==> src/rtl/queen_backtrack_ctrl.sv <==
// Backtracking N-queens search controller for an 8x8 board held as one-hot columns.
// Solutions are offered over valid/ready and counted; decoder8to3 recovers row indices.

module decoder8to3 (
  input  logic [7:0] onehot,
  output logic [2:0] idx
);
  always_comb begin
    // NOTE: default assignment first, so every path assigns idx and no latch is inferred.
    idx = 3'd0;
    for (int i = 0; i < 8; i++)
      if (onehot[i]) idx = 3'(i);
  end
endmodule

module queen_backtrack_ctrl #(
  parameter int N             = 8,
  parameter bit STOP_AT_FIRST = 1'b0
) (
  input  logic                 clk,
  input  logic                 rst,
  input  logic                 start,
  input  logic                 sol_ready,
  input  logic [$clog2(N)-1:0] rd_col,
  output logic                 busy,
  output logic                 done,
  output logic                 sol_valid,
  output logic [6:0]           sol_count,
  output logic [N*N-1:0]       board,
  output logic [$clog2(N)-1:0] rd_row
);
  localparam int W = $clog2(N);

  typedef enum logic [2:0] {IDLE, CHECK, BACKTRACK, SOLVED, FINISH} state_t;

  state_t       state;
  logic [W-1:0] c;
  logic [W-1:0] r;
  logic [W-1:0] c_prev;
  logic [W-1:0] row [N];
  logic         conflict;

  for (genvar g = 0; g < N; g++) begin : g_dec
    decoder8to3 u_dec (.onehot(board[N*g +: N]), .idx(row[g]));
  end

  decoder8to3 u_rd (.onehot(board[N*rd_col +: N]), .idx(rd_row));

  assign c_prev = c - W'(1);

  // Only already-placed columns (j < c) can attack the candidate square.
  always_comb begin
    conflict = 1'b0;
    for (int j = 0; j < N; j++) begin
      if (W'(j) < c) begin
        if (row[j] == r) conflict = 1'b1;
        if (((r > row[j]) ? (r - row[j]) : (row[j] - r)) == (c - W'(j))) conflict = 1'b1;
      end
    end
  end

  always_ff @(posedge clk) begin
    // NOTE: all sequential state uses non-blocking assignments; the board is reset too,
    // since an aborted search must never leave a partial placement visible.
    if (rst) begin
      state     <= IDLE;
      board     <= '0;
      c         <= '0;
      r         <= '0;
      busy      <= 1'b0;
      done      <= 1'b0;
      sol_valid <= 1'b0;
      sol_count <= '0;
    end else begin
      done <= 1'b0;
      unique case (state)
        IDLE: begin
          if (start) begin
            board     <= '0;
            sol_count <= '0;
            c         <= '0;
            r         <= '0;
            busy      <= 1'b1;
            state     <= CHECK;
          end
        end
        CHECK: begin
          if (!conflict) begin
            board[N*c +: N] <= N'(1) << r;
            if (c == W'(N-1)) begin
              sol_valid <= 1'b1;
              state     <= SOLVED;
            end else begin
              c <= c + W'(1);
              r <= '0;
            end
          end else if (r != W'(N-1)) begin
            r <= r + W'(1);
          end else begin
            state <= BACKTRACK;
          end
        end
        BACKTRACK: begin
          if (c == '0) begin
            busy  <= 1'b0;
            done  <= 1'b1;
            state <= FINISH;
          end else begin
            // Column c is still empty here; resume the previous column one row lower.
            board[N*c_prev +: N] <= '0;
            c     <= c_prev;
            r     <= row[c_prev] + W'(1);
            state <= (row[c_prev] == W'(N-1)) ? BACKTRACK : CHECK;
          end
        end
        SOLVED: begin
          if (sol_valid && sol_ready) begin
            sol_valid <= 1'b0;
            if (sol_count != '1) sol_count <= sol_count + 7'd1;
            if (STOP_AT_FIRST) begin
              busy  <= 1'b0;
              done  <= 1'b1;
              state <= FINISH;
            end else begin
              board[N*(N-1) +: N] <= '0;
              r     <= row[N-1] + W'(1);
              state <= (row[N-1] == W'(N-1)) ? BACKTRACK : CHECK;
            end
          end
        end
        FINISH:  state <= IDLE;
        default: state <= IDLE;
      endcase
    end
  end
endmodule

==> config.mk <==
export PLATFORM = ihp-sg13g2
export DESIGN_NAME = queen_backtrack_ctrl
export DESIGN_NICKNAME = d
export VERILOG_FILES = /design/src/rtl/queen_backtrack_ctrl.sv
export SDC_FILE = /design/constraint.sdc
export NUM_CORES = 1
export LEC_CHECK = 0
export ABC_AREA = 1
export BUFFER_PORTS_ARGS = -buffer_cell sg13g2_buf_4
export CORE_MARGIN = 35
export CORE_UTILIZATION = 56
export CTS_CLUSTER_DIAMETER = 80
export DETAILED_ROUTE_END_ITERATION = 12
export PLACE_DENSITY = 0.8
export SETUP_SLACK_MARGIN = 0.5
export SLEW_MARGIN = 10
export SYNTH_ARGS = -nofsm -noshare
export SYNTH_HDL_FRONTEND = slang
export SYNTH_SLANG_ARGS = --single-unit
==> constraint.sdc <==
create_clock -name clk -period 1.8 [get_ports clk]
set_input_delay 0.36 -clock clk [delete_from_list [all_inputs] [get_ports clk]]
set_output_delay 0.36 -clock clk [all_outputs]
set_load 0.1 [all_outputs]
==> results of run 1 <==
[metal layers]
layer | vias up | track usage (%)
Metal1 | 4918 | -
Metal2 | 5230 | 26.6
Metal3 | 1611 | 16.6
Metal4 | 146 | 1.40
Metal5 | - | 0
[critical path, delay by kind of cell (launching register included)]
kind                   cells  cell delay, ns
AND/OR/NAND/NOR           16            1.40
AO/OA/AOI/OAI              4            0.41
buffers and inverters      4            0.40
flip-flops                 1            0.21
[synth_stat cells, drive strengths merged]
cell type | instances | area [um2]
nor4 | 1 | 10.9
nor2b | 14 | 131
a22oi | 30 | 325
nor3 | 18 | 163
xnor2 | 21 | 305
nand3 | 74 | 671
nand2 | 358 | 2840
tiehi | 1 | 7.26
nor2 | 93 | 751
xor2 | 2 | 29.0
inv | 129 | 760
nand4 | 7 | 76.2
nand2b | 47 | 486
o21ai | 94 | 853
nand3b | 2 | 25.4
a21o | 2 | 25.4
a21oi | 134 | 1510
and2 | 12 | 109
and3 | 2 | 25.4
dfrbpq | 83 | 4070
buf | 52 | 755
[flip-flops by register name (all words and copies together), names as in the netlist]
| register | flops |
|---|---|
| done | 1 |
| busy | 1 |
| sol_count | 7 |
| r | 3 |
| state | 3 |
| sol_valid | 1 |
| c | 3 |
| board | 64 |
[repair_timing]
item                                   CTS  global route
endpoints found under the hold margin    0             0
pin swaps                               38            67
setup endpoints to repair               87            89
gates resized for setup                 53           197
setup buffers                           30            70
[power groups by stage]
| stage | Combinational [mW] | Sequential (mW) | Clock [mW] |
|---|---|---|---|
| 3_5_place_dp | 5.63 | 2.80 | 0 |
| 3_3_place_gp | 5.51 | 2.79 | 0 |
| 2_1_floorplan | 3.94 | 2.94 | 0 |
| 6_report | 8.36 | 2.79 | 2.10 |
| 5_1_grt | 8.68 | 2.80 | 2.18 |
| 4_1_cts | 6.06 | 2.78 | 2.04 |
[final timing paths]
path              slack, ns          from      endpoint  cells past startpoint
setup reg to reg      -0.74      board[2]     board[12]                     24
hold / removal         0.24           rst     board[14]                      2
hold reg to reg        0.32  sol_count[2]  sol_count[2]                      2
setup / recovery      -0.74      board[2]     board[12]                     24
[layout make-up]
cell class / count / area, um2 / area share, %
clock inverters: 13 / 70.8 / 0.334
flip-flops and latches: 83 / 4170 / 19.7
multi-input cells: 911 / 9020 / 42.6
repair buffers: 511 / 5740 / 27.1
inverters: 129 / 831 / 3.92
clock buffers: 19 / 764 / 3.60
tie cells: 83 / 602 / 2.84
[through the flow]
stage | area (um2) | cells | setup TNS [ns] | worst slack, ns | hold WS [ns]
after floorplan | 15000 | 1258 | -11.39 | -0.189 | 0.362
after CTS | 19400 | 1679 | -18.43 | -0.304 | 0.230
final | 21200 | 1749 | -44.84 | -0.739 | 0.243
after global routing | 21200 | 1749 | -51.54 | -0.798 | 0.210
after global placement | 18100 | 1617 | -15.07 | -0.245 | 0.285
after detailed placement | 18100 | 1617 | -20.86 | -0.348 | 0.295
[logic make-up after synthesis]
family	Yosys count	synth area share [%]
simple gates	628	38.0
buf+inv	181	10.9
compound gates	260	19.5
flops	83	29.2
xor+xnor	23	2.40
other cells	1	0.0521
==> metrics.md, run 1 <==
| Metric | Value |
|---|---|
| Status | `complete, but fails checks` |
| Pwr Total | `13.3 mW` |
| HP Class | `in -> reg` |
| Row cnt | `40` |
| Net Sw Power | `5.33 mW` |
| Fin. max-slew vios | `0` |
| Clock power share | `15.8%` |
| Gr usage total | `10.9%` |
| DRT Metal2 WL | `23200 um` |
| CP cell instances | `inv_2 > a21oi_2 > o21ai_1 > nand2_2 > nand2_2 > nand3_1 > nand3_1 > nand2_2 > nand2_1 > nand2_1 > nand2b_1 > nand2_1 > nor2_1 > nand2_1 > a21oi_2 > nor2_2 > nand2_2 > nand2_2 > nand2_2 > buf_8 > buf_1 > buf_4 > nand2_1 > a21oi_2` |
| WP data arrival | `2.72 ns` |
| Dpl hpwl | `33600 um` |
| VDD IR max | `approximately 25 mV` |
| DR WL/cell | `~33 um` |
| Crit start category | `register` |
| Largest fanout on the critical path | `7` |
| Post-Syn Area | `0.0139 mm2` |
| Routed wl Metal4 | `12800 um` |
| CP endpoint kind | `register` |
| Setup Skew | `0.00732 ns` |
| Vias in the first global route | `9455` |
| Diodes inserted | `0` |
| Metal3 WL post-DR | `21200 um` |
| Final Util | `89.0%` |
| Pwr dens | `626 mW/mm2` |
| FMAX | `0.394 GHz` |
| Root Driver | `buf_8` |
| Cts-stage hold buffer count | `0` |
| Syn. warnings | `1` |
| Slew @ Worst Pin | `0.460 ns` |
| Grt ovf | `0` |
| Largest net degree at the start of global routing | `17` |
| Clock tree buffer depth | `2` |
| Pre-Repair DR Iteration Count | `5` |
| DR vias | `11900` |
| CP max stage delay | `0.21 ns` |
| Yosys cell types | `32` |
| Fill count | `611` |
| Max-fanout violation count | `1` |
| Synth-to-layout area growth | `52.1%` |
| Synth Instances | `1176` |
| Comb power frac | `63.1%` |
| Slowest-stage cell, CP | `dfrbpq_2` |
| Sequential power share | `21.1%` |
| Chip width | `roughly 230 um` |
| Net Sw Frac | `40.2%` |
| Final hold vios | `0` |
| Clock sink total | `83` |
| Syn Area/Cell | `11.8 um2` |
| WL final | `58000 um` |
| Crit path required time | `1.98 ns` |
| Tapcells | `0` |
| Fin worst setup slack | `-0.739 ns` |
| Port bufs | `83` |
| Residual DRC count | `0` |
| First-pass GRT wire length | `65400 um` |
| Internal power | `approximately 8 mW` |
| Latest clock arrival within the worst-skew pair | `0.31 ns` |
| Worst-path clk slew | `~0.03 ns` |
| Nets | `1743` |
| Register area share after synthesis | `29.2%` |
| Core area | `between 0.02 and 0.025 mm2` |
| WS Path Type | `reg -> reg` |
| Share of post-route cells with drive strength above 1 | `35.0%` |
| Remaining antenna violation count after routing | `0` |
| MaxCap Viol Count | `0` |
| # setup viols final | `76` |
| RSZ-0062 raised after global routing | `yes` |
| Slew headroom | `81.6%` |
| Drt initial violations | `1358` |
| Initial antenna violation count | `0` |
| CTS H-Tree Depth | `4` |
| CTS buffer count | `17` |
| Die area | `0.0519 mm2` |
| Vias/cell | `6.81` |
| Failing checks | `max-fanout violations, negative setup slack` |
| Ports | `84` |
| Chip Height | `approximately 230 um` |
| DR top layer | `Metal5` |
| Most common cell after layout, fill and taps aside | `buf_1` |
| GPL Wtd Cong | `around 0.57` |
| Final period util | `141%` |
| TritonCTS clock tree | `done` |
| Cell mode on critical path | `nand2_2` |
| Tmin final | `2.54 ns` |
| Flops & latches, synth | `between 80 and 90` |
| Initial Utilization | `58.5%` |
| Commonest non-fill, non-tap cells in the layout | `buf_1, nand2_1, nand2_2, inv_1, o21ai_1` |
| Leakage power | `415 nW` |
No activity file was read; power rests on OpenSTA's default activity.
==> run 2, diff against run 1 <==
==> constraint.sdc (replaced) <==
create_clock -name clk -period 1.8 [get_ports clk]
set_input_delay 0.36 -clock clk [delete_from_list [all_inputs] [get_ports clk]]
set_output_delay 0.36 -clock clk [all_outputs]
set_load 0.01 [all_outputs]
==> run 2 against run 1 <==
  * The flow still finishes with violations (max-fanout violations, negative setup slack)
  * Fmax is 3.7% higher
  * Count of clock-buffer cells in the layout is 1 lower
  * Combinational power is 3.9% lower
  * Core utilization is 0.084 points higher
  * Register-to-register slack better by 0.09 ns
  * Cell count is 0.69% higher
  * Clock power is 2% higher
  * Worst hold slack better by 0.10 ns
  * Power is 2.2% lower
  * Wire length is 6.8% higher
  * Critical path type unchanged
==> metrics.md, run 2 (same netlist as run 1, synthesis figures left out) <==
| Metric | Value |
|---|---|
| Setup Skew | `0.0113 ns` |
| Internal power | `7.68 mW` |
| Port bufs | `just over 80` |
| VDD IR max | `17.2 mV` |
| Drt initial violations | `1813` |
| Dpl hpwl | `roughly 33000 um` |
| Net Sw Power | `5.29 mW` |
| Grt ovf | `0` |
| Worst-path clk slew | `0.03 ns` |
| Initial Utilization | `58.5%` |
| Commonest non-fill, non-tap cells in the layout | `buf_1, nand2_1, nand2_2, inv_1, o21ai_1` |
| Fin. max-slew vios | `0` |
| Diodes inserted | `0` |
| Share of post-route cells with drive strength above 1 | `34.0%` |
| Clock power share | `16.6%` |
| Chip Height | `228 um` |
| Vias/cell | `7.07` |
| DR vias | `12400` |
| Tapcells | `0` |
| TNS Setup | `-42.30 ns` |
| CP endpoint kind | `register` |
| Status | `complete, but fails checks` |
| Crit path required time | `1.98 ns` |
| Final hold vios | `0` |
| Leakage power | `419 nW` |
| Number of flip-flops in the largest register | `64` |
| Core area | `~0.024 mm2` |
| Failing checks | `max-fanout violations, negative setup slack` |
| Tmin final | `about 2.4 ns` |
| Clock tree buffer depth | `2` |
| Largest regs | `board: 64 flops, sol_count: 7 flops` |
| Row cnt | `40` |
| Vias in the first global route | `~10000` |
| Die area | `0.0519 mm2` |
| Fin worst setup slack | `-0.649 ns` |
| Reg2reg path depth | `25` |
| Largest Register | `board` |
| HP Class | `reg -> reg` |
| Fill count | `586` |
| TritonCTS clock tree | `done` |
| Pwr dens | `slightly above 600 mW/mm2` |
| First-pass GRT wire length | `73400 um` |
| Sequential power share | `21.5%` |
| Remaining antenna violation count after routing | `0` |
| Clock sink total | `83` |
| Slew headroom | `79.7%` |
| DR WL/cell | `about 35 um` |
| Final period util | `136%` |
| Residual DRC count | `0` |
| # setup viols final | `76` |
| Register Area | `0.00413 mm2` |
| Final Util | `89.1%` |
| Ports | `84` |
| WS Path Type | `reg -> reg` |
| CTS buffer count | `17` |
| Synth-to-layout area growth | `52.3%` |
| RSZ-0062 raised after global routing | `yes` |
| MaxCap Viol Count | `0` |
| WP data arrival | `2.62 ns` |
| Slew @ Worst Pin | `0.509 ns` |
| Worst hold slack | `0.345 ns` |
| Net Sw Frac | `40.8%` |
| Initial antenna violation count | `0` |
| Largest fanout on the critical path | `6` |
| Hold path cells | `2` |
| Crit start category | `register` |
| Latest clock arrival within the worst-skew pair | `approximately 0.32 ns` |
| Max-fanout violation count | `1` |
| CTS H-Tree Depth | `4` |
| Pwr Total | `approximately 13 mW` |
| Cts-stage hold buffer count | `0` |
| GPL Wtd Cong | `0.536` |
| Multi-input gate area | `0.00902 mm2` |
| Pre-Repair DR Iteration Count | `6` |
| WL final | `61900 um` |
| Root Driver | `buf_8` |
| Comb power frac | `61.9%` |
| Nets | `1756` |
| Chip width | `around 230 um` |
| FMAX | `between 0.4 and 0.5 GHz` |
| Gr usage total | `12.5%` |
| Largest net degree at the start of global routing | `17` |
| Most common cell after layout, fill and taps aside | `buf_1` |
==> run 2: layer usage <==
layer   GRT usage [%]  wire length (um)  up-vias
Metal3           17.3             21700     1841
Metal2           30.9             23500     5455
Metal1              -                 -     4941
Metal5          0.107              1100        -
Metal4           3.37             15600      207
==> run 2: power groups by stage <==
| stage | Clock (mW) | Combinational [mW] | Sequential [mW] |
|---|---|---|---|
| global placement | 0 | 5.34 | 2.78 |
| finish | 2.15 | 8.03 | 2.79 |
| detailed placement | 0 | 5.47 | 2.78 |
| global route | 2.20 | 8.31 | 2.79 |
| CTS | 2.03 | 6.36 | 2.76 |
| floorplan | 0 | 3.90 | 2.75 |
==> run 2: worst paths after layout <==
kind,slack (ns),endpoint,start
max,-0.65,board[25],board[5]
min reg2reg,0.34,sol_count[6],sol_count[6]
max reg2reg,-0.65,board[25],board[5]
min,0.34,sol_count[6],sol_count[6]
==> run 2: layout make-up <==
type / count / area share, %
clock buffer: 18 / 3.57
clock inverter: 13 / 0.334
inverter: 129 / 4.13
multi-input combinational: 911 / 42.5
sequential: 83 / 19.5
tie: 83 / 2.84
timing repair buffer: 524 / 27.1
==> run 2: critical path, cell delays in order (launching register included) <==
cell and delay, ns:
dfrbpq_1 0.21, nor2_1 0.15, buf_1 0.13, nand2_2 0.12
nor2_1 0.13, inv_1 0.08, nand2_1 0.07, nor2_1 0.07
nand2_2 0.06, nand2_1 0.06, nand2_1 0.07, nand2_1 0.11
nand2_1 0.07, nand2_1 0.06, nand2_2 0.05, a21oi_2 0.07
nor2_2 0.09, nand2_2 0.07, nand2_2 0.05, nand2_2 0.11
buf_8 0.12, inv_16 0.04, buf_16 0.07, buf_16 0.07
nand2b_1 0.08, a21oi_1 0.10
==> run 2: repair_timing <==
item	4_1_cts	5_1_grt
resized for setup	117	169
setup endpoints to repair	84	88
setup buffers	55	37
hold endpoints to repair	0	0
pin swaps	31	77
==> run 2: per-stage QoR <==
stage                     cells  instance area (um2)  worst slack (ns)
after global placement     1638                18200            -0.247
after CTS                  1724                20100            -0.301
after detailed placement   1638                18200            -0.308
final                      1761                21200            -0.649
after global routing       1761                21200            -0.692
after floorplan            1258                14900           -0.0109
==> run 3, diff against run 2 <==
--- a/config.mk
+++ b/config.mk
@@ -8,12 +8,13 @@
 export ABC_AREA = 1
 export BUFFER_PORTS_ARGS = -buffer_cell sg13g2_buf_4
 export CORE_MARGIN = 35
-export CORE_UTILIZATION = 56
+export CORE_UTILIZATION = 55
 export CTS_CLUSTER_DIAMETER = 80
 export DETAILED_ROUTE_END_ITERATION = 12
-export PLACE_DENSITY = 0.8
+export PLACE_DENSITY = 0.79
 export SETUP_SLACK_MARGIN = 0.5
 export SLEW_MARGIN = 10
 export SYNTH_ARGS = -nofsm -noshare
 export SYNTH_HDL_FRONTEND = slang
+export SYNTH_HIERARCHICAL = 1
 export SYNTH_SLANG_ARGS = --single-unit
==> run 3 against run 2 <==
  * The run still ends with max-fanout violations, negative setup slack unresolved
  * Worst setup slack got worse by 0.086 ns
  * Sequential share of layout area rose by 1.8 points
  * Clock skew fell by 0.0045 ns
  * Non-clock buffer count fell by 99
  * Largest power group unchanged
==> metrics.md, run 3 <==
| Metric | Value |
|---|---|
| Worst-path clk slew | `roughly 0.030 ns` |
| CP endpoint kind | `register` |
| DR vias | `about 9600` |
| WS Path Type | `reg -> reg` |
| Ports | `84` |
| Initial antenna violation count | `0` |
| Setup Skew | `between 0.006 and 0.007 ns` |
| Max-fanout violation count | `1` |
| First-pass GRT wire length | `between 50000 and 60000 um` |
| Fin. max-slew vios | `0` |
| CP max stage delay | `0.21 ns` |
| Largest Register | `board` |
| FMAX | `0.394 GHz` |
| Multi-input gate area | `between 0.008 and 0.009 mm2` |
| Crit start category | `register` |
| # setup viols final | `73` |
| DR WL/cell | `27.9 um` |
| Largest regs | `board: 64 flops, sol_count: 7 flops` |
| Pre-Repair DR Iteration Count | `5` |
| Net Sw Frac | `40.1%` |
| Slew @ Worst Pin | `0.395 ns` |
| Chip Height | `224 um` |
| Drt initial violations | `869` |
| Net Sw Power | `4.63 mW` |
| Reg2reg path depth | `24` |
| Tapcells | `0` |
| Cell mode on critical path | `nand2_2` |
| Final hold vios | `0` |
| CP delay by family, top | `simple AND/OR/NAND/NOR gates` |
| Fill count | `about 760` |
| Internal power | `6.91 mW` |
| Diodes inserted | `0` |
| Row cnt | `39` |
| Port bufs | `83` |
| WP data arrival | `2.70 ns` |
| Residual DRC count | `0` |
| CTS H-Tree Depth | `4` |
| Place WS | `-0.501 ns` |
| Share of post-route cells with drive strength above 1 | `~33%` |
| MaxCap Viol Count | `0` |
| Syn. warnings | `12` |
| Largest fanout on the critical path | `4` |
| Buf/Inv on CP | `7` |
| Core area | `between 0.02 and 0.025 mm2` |
| Crit path required time | `1.97 ns` |
| Layout Cells excl Fill | `1599` |
| Final period util | `141%` |
| RSZ-0062 raised after global routing | `yes` |
| CTS buffer count | `17` |
| Synth-to-layout area growth | `47.4%` |
| Worst hold slack | `roughly 0.25 ns` |
| Clock tree buffer depth | `2` |
| Dpl hpwl | `30000 um` |
| Chip width | `224 um` |
| CP cell instances | `o21ai_1 > nand3_1 > buf_1 > buf_1 > nand2_1 > a21oi_1 > inv_1 > nand3_1 > nand3_1 > nand2_1 > nand2_2 > nand2_2 > nand2_2 > nand2_2 > nor2b_2 > nand3_1 > nand2_2 > buf_1 > buf_1 > buf_2 > nand2_2 > inv_4 > nand3b_1 > a21oi_2` |
| Post-Syn Area | `0.0130 mm2` |
| Sequential power share | `about a quarter` |
| Hold path cells | `2` |
| Commonest non-fill, non-tap cells in the layout | `buf_1, nand2_2, nand2_1, inv_1, buf_4` |
| Slowest-stage cell, CP | `dfrbpq_2` |
| Pwr Total | `11.5 mW` |
| Clock sink total | `83` |
| TritonCTS clock tree | `done` |
| Finished Cell Area | `0.0192 mm2` |
| Initial Utilization | `57.6%` |
| WL final | `44600 um` |
| Synth Instances | `1100` |
| Comb power frac | `58.1%` |
| Remaining antenna violation count after routing | `0` |
| Largest net degree at the start of global routing | `17` |
| Vias/cell | `about 6` |
| GPL Wtd Cong | `0.530` |
| HP Class | `in -> reg` |
| Status | `complete, but fails checks` |
| Register Area | `about 0.0041 mm2` |
| Vias in the first global route | `8521` |
| Worst path depth | `24` |
| Leakage power | `407 nW` |
| Die area | `about 0.05 mm2` |
| Placed Area | `roughly 0.017 mm2` |
| Clock power share | `17.8%` |
| Syn Area/Cell | `~12 um2` |
| Latest clock arrival within the worst-skew pair | `0.30 ns` |
| Gr usage total | `between 10 and 15%` |
| Grt ovf | `0` |
| Root Driver | `buf_8` |
| Fin worst setup slack | `-0.736 ns` |
| Cells after DPL | `1500` |
| Most common cell after layout, fill and taps aside | `buf_1` |
| Number of flip-flops in the largest register | `64` |
| Slew headroom | `between 80% and 90%` |
| Pwr dens | `600 mW/mm2` |
| Failing checks | `max-fanout violations, negative setup slack` |
| Nets | `1593` |
| Tmin final | `2.54 ns` |
| VDD IR max | `21.4 mV` |
run 3: path summary, 6_finish.rpt:
check | from | end | slack (ns)
setup / recovery | board[50] | board[56] | -0.74
hold / removal | rst | board[31] | 0.25
setup reg to reg | board[50] | board[56] | -0.74
hold reg to reg | board[0] | board[0] | 0.31
run 3: timing repair:
action                     in CTS  in global routing
setup buffers                  36                 31
setup endpoints to repair      84                 84
hold buffers                    0                  0
resized for setup              97                165
pin swaps                      41                 55
run 3: cell type report:
type,count,area share [%]
multi-input combinational,825,42.7
timing repair buffer,425,22.9
sequential,83,21.3
inverter,151,5.65
clock buffer,19,3.97
tie,83,3.13
clock inverter,13,0.368
run 3: stage by stage:
step | TNS [ns] | utilization, %
floorplan | -11.29 | -
global placement | -24.61 | 73.2
detailed placement | -30.10 | 73.2
CTS | -26.06 | 79.9
global route | -58.52 | 84.9
finish | -47.11 | 84.9
run 3: worst reg2reg max path: stages, from the launching register on:
cell and delay (ns):
dfrbpq_2 0.21, o21ai_1 0.10, nand3_1 0.17, buf_1 0.13, buf_1 0.10, nand2_1 0.08, a21oi_1 0.13, inv_1 0.08
nand3_1 0.09, nand3_1 0.06, nand2_1 0.07, nand2_2 0.05, nand2_2 0.07, nand2_2 0.06, nand2_2 0.05, nor2b_2 0.05
nand3_1 0.14, nand2_2 0.07, buf_1 0.08, buf_1 0.07, buf_2 0.09, nand2_2 0.09, inv_4 0.06, nand3b_1 0.17
a21oi_2 0.13
run 3: power by group through the flow:
stage | combinational (mW) | sequential (mW) | clock (mW)
after floorplan | 3.45 | 2.78 | 0
after CTS | 5.29 | 2.77 | 2.03
after detailed placement | 4.81 | 2.80 | 0
final | 6.70 | 2.79 | 2.06
after global routing | 7.17 | 2.79 | 2.13
after global placement | 4.70 | 2.79 | 0
run 3: metal layers:
metal   wire [um]  global-route usage (%)
Metal2      20100                    24.4
Metal5        310                   0.102
Metal4       5990                   0.692
Metal3      18200                    15.7
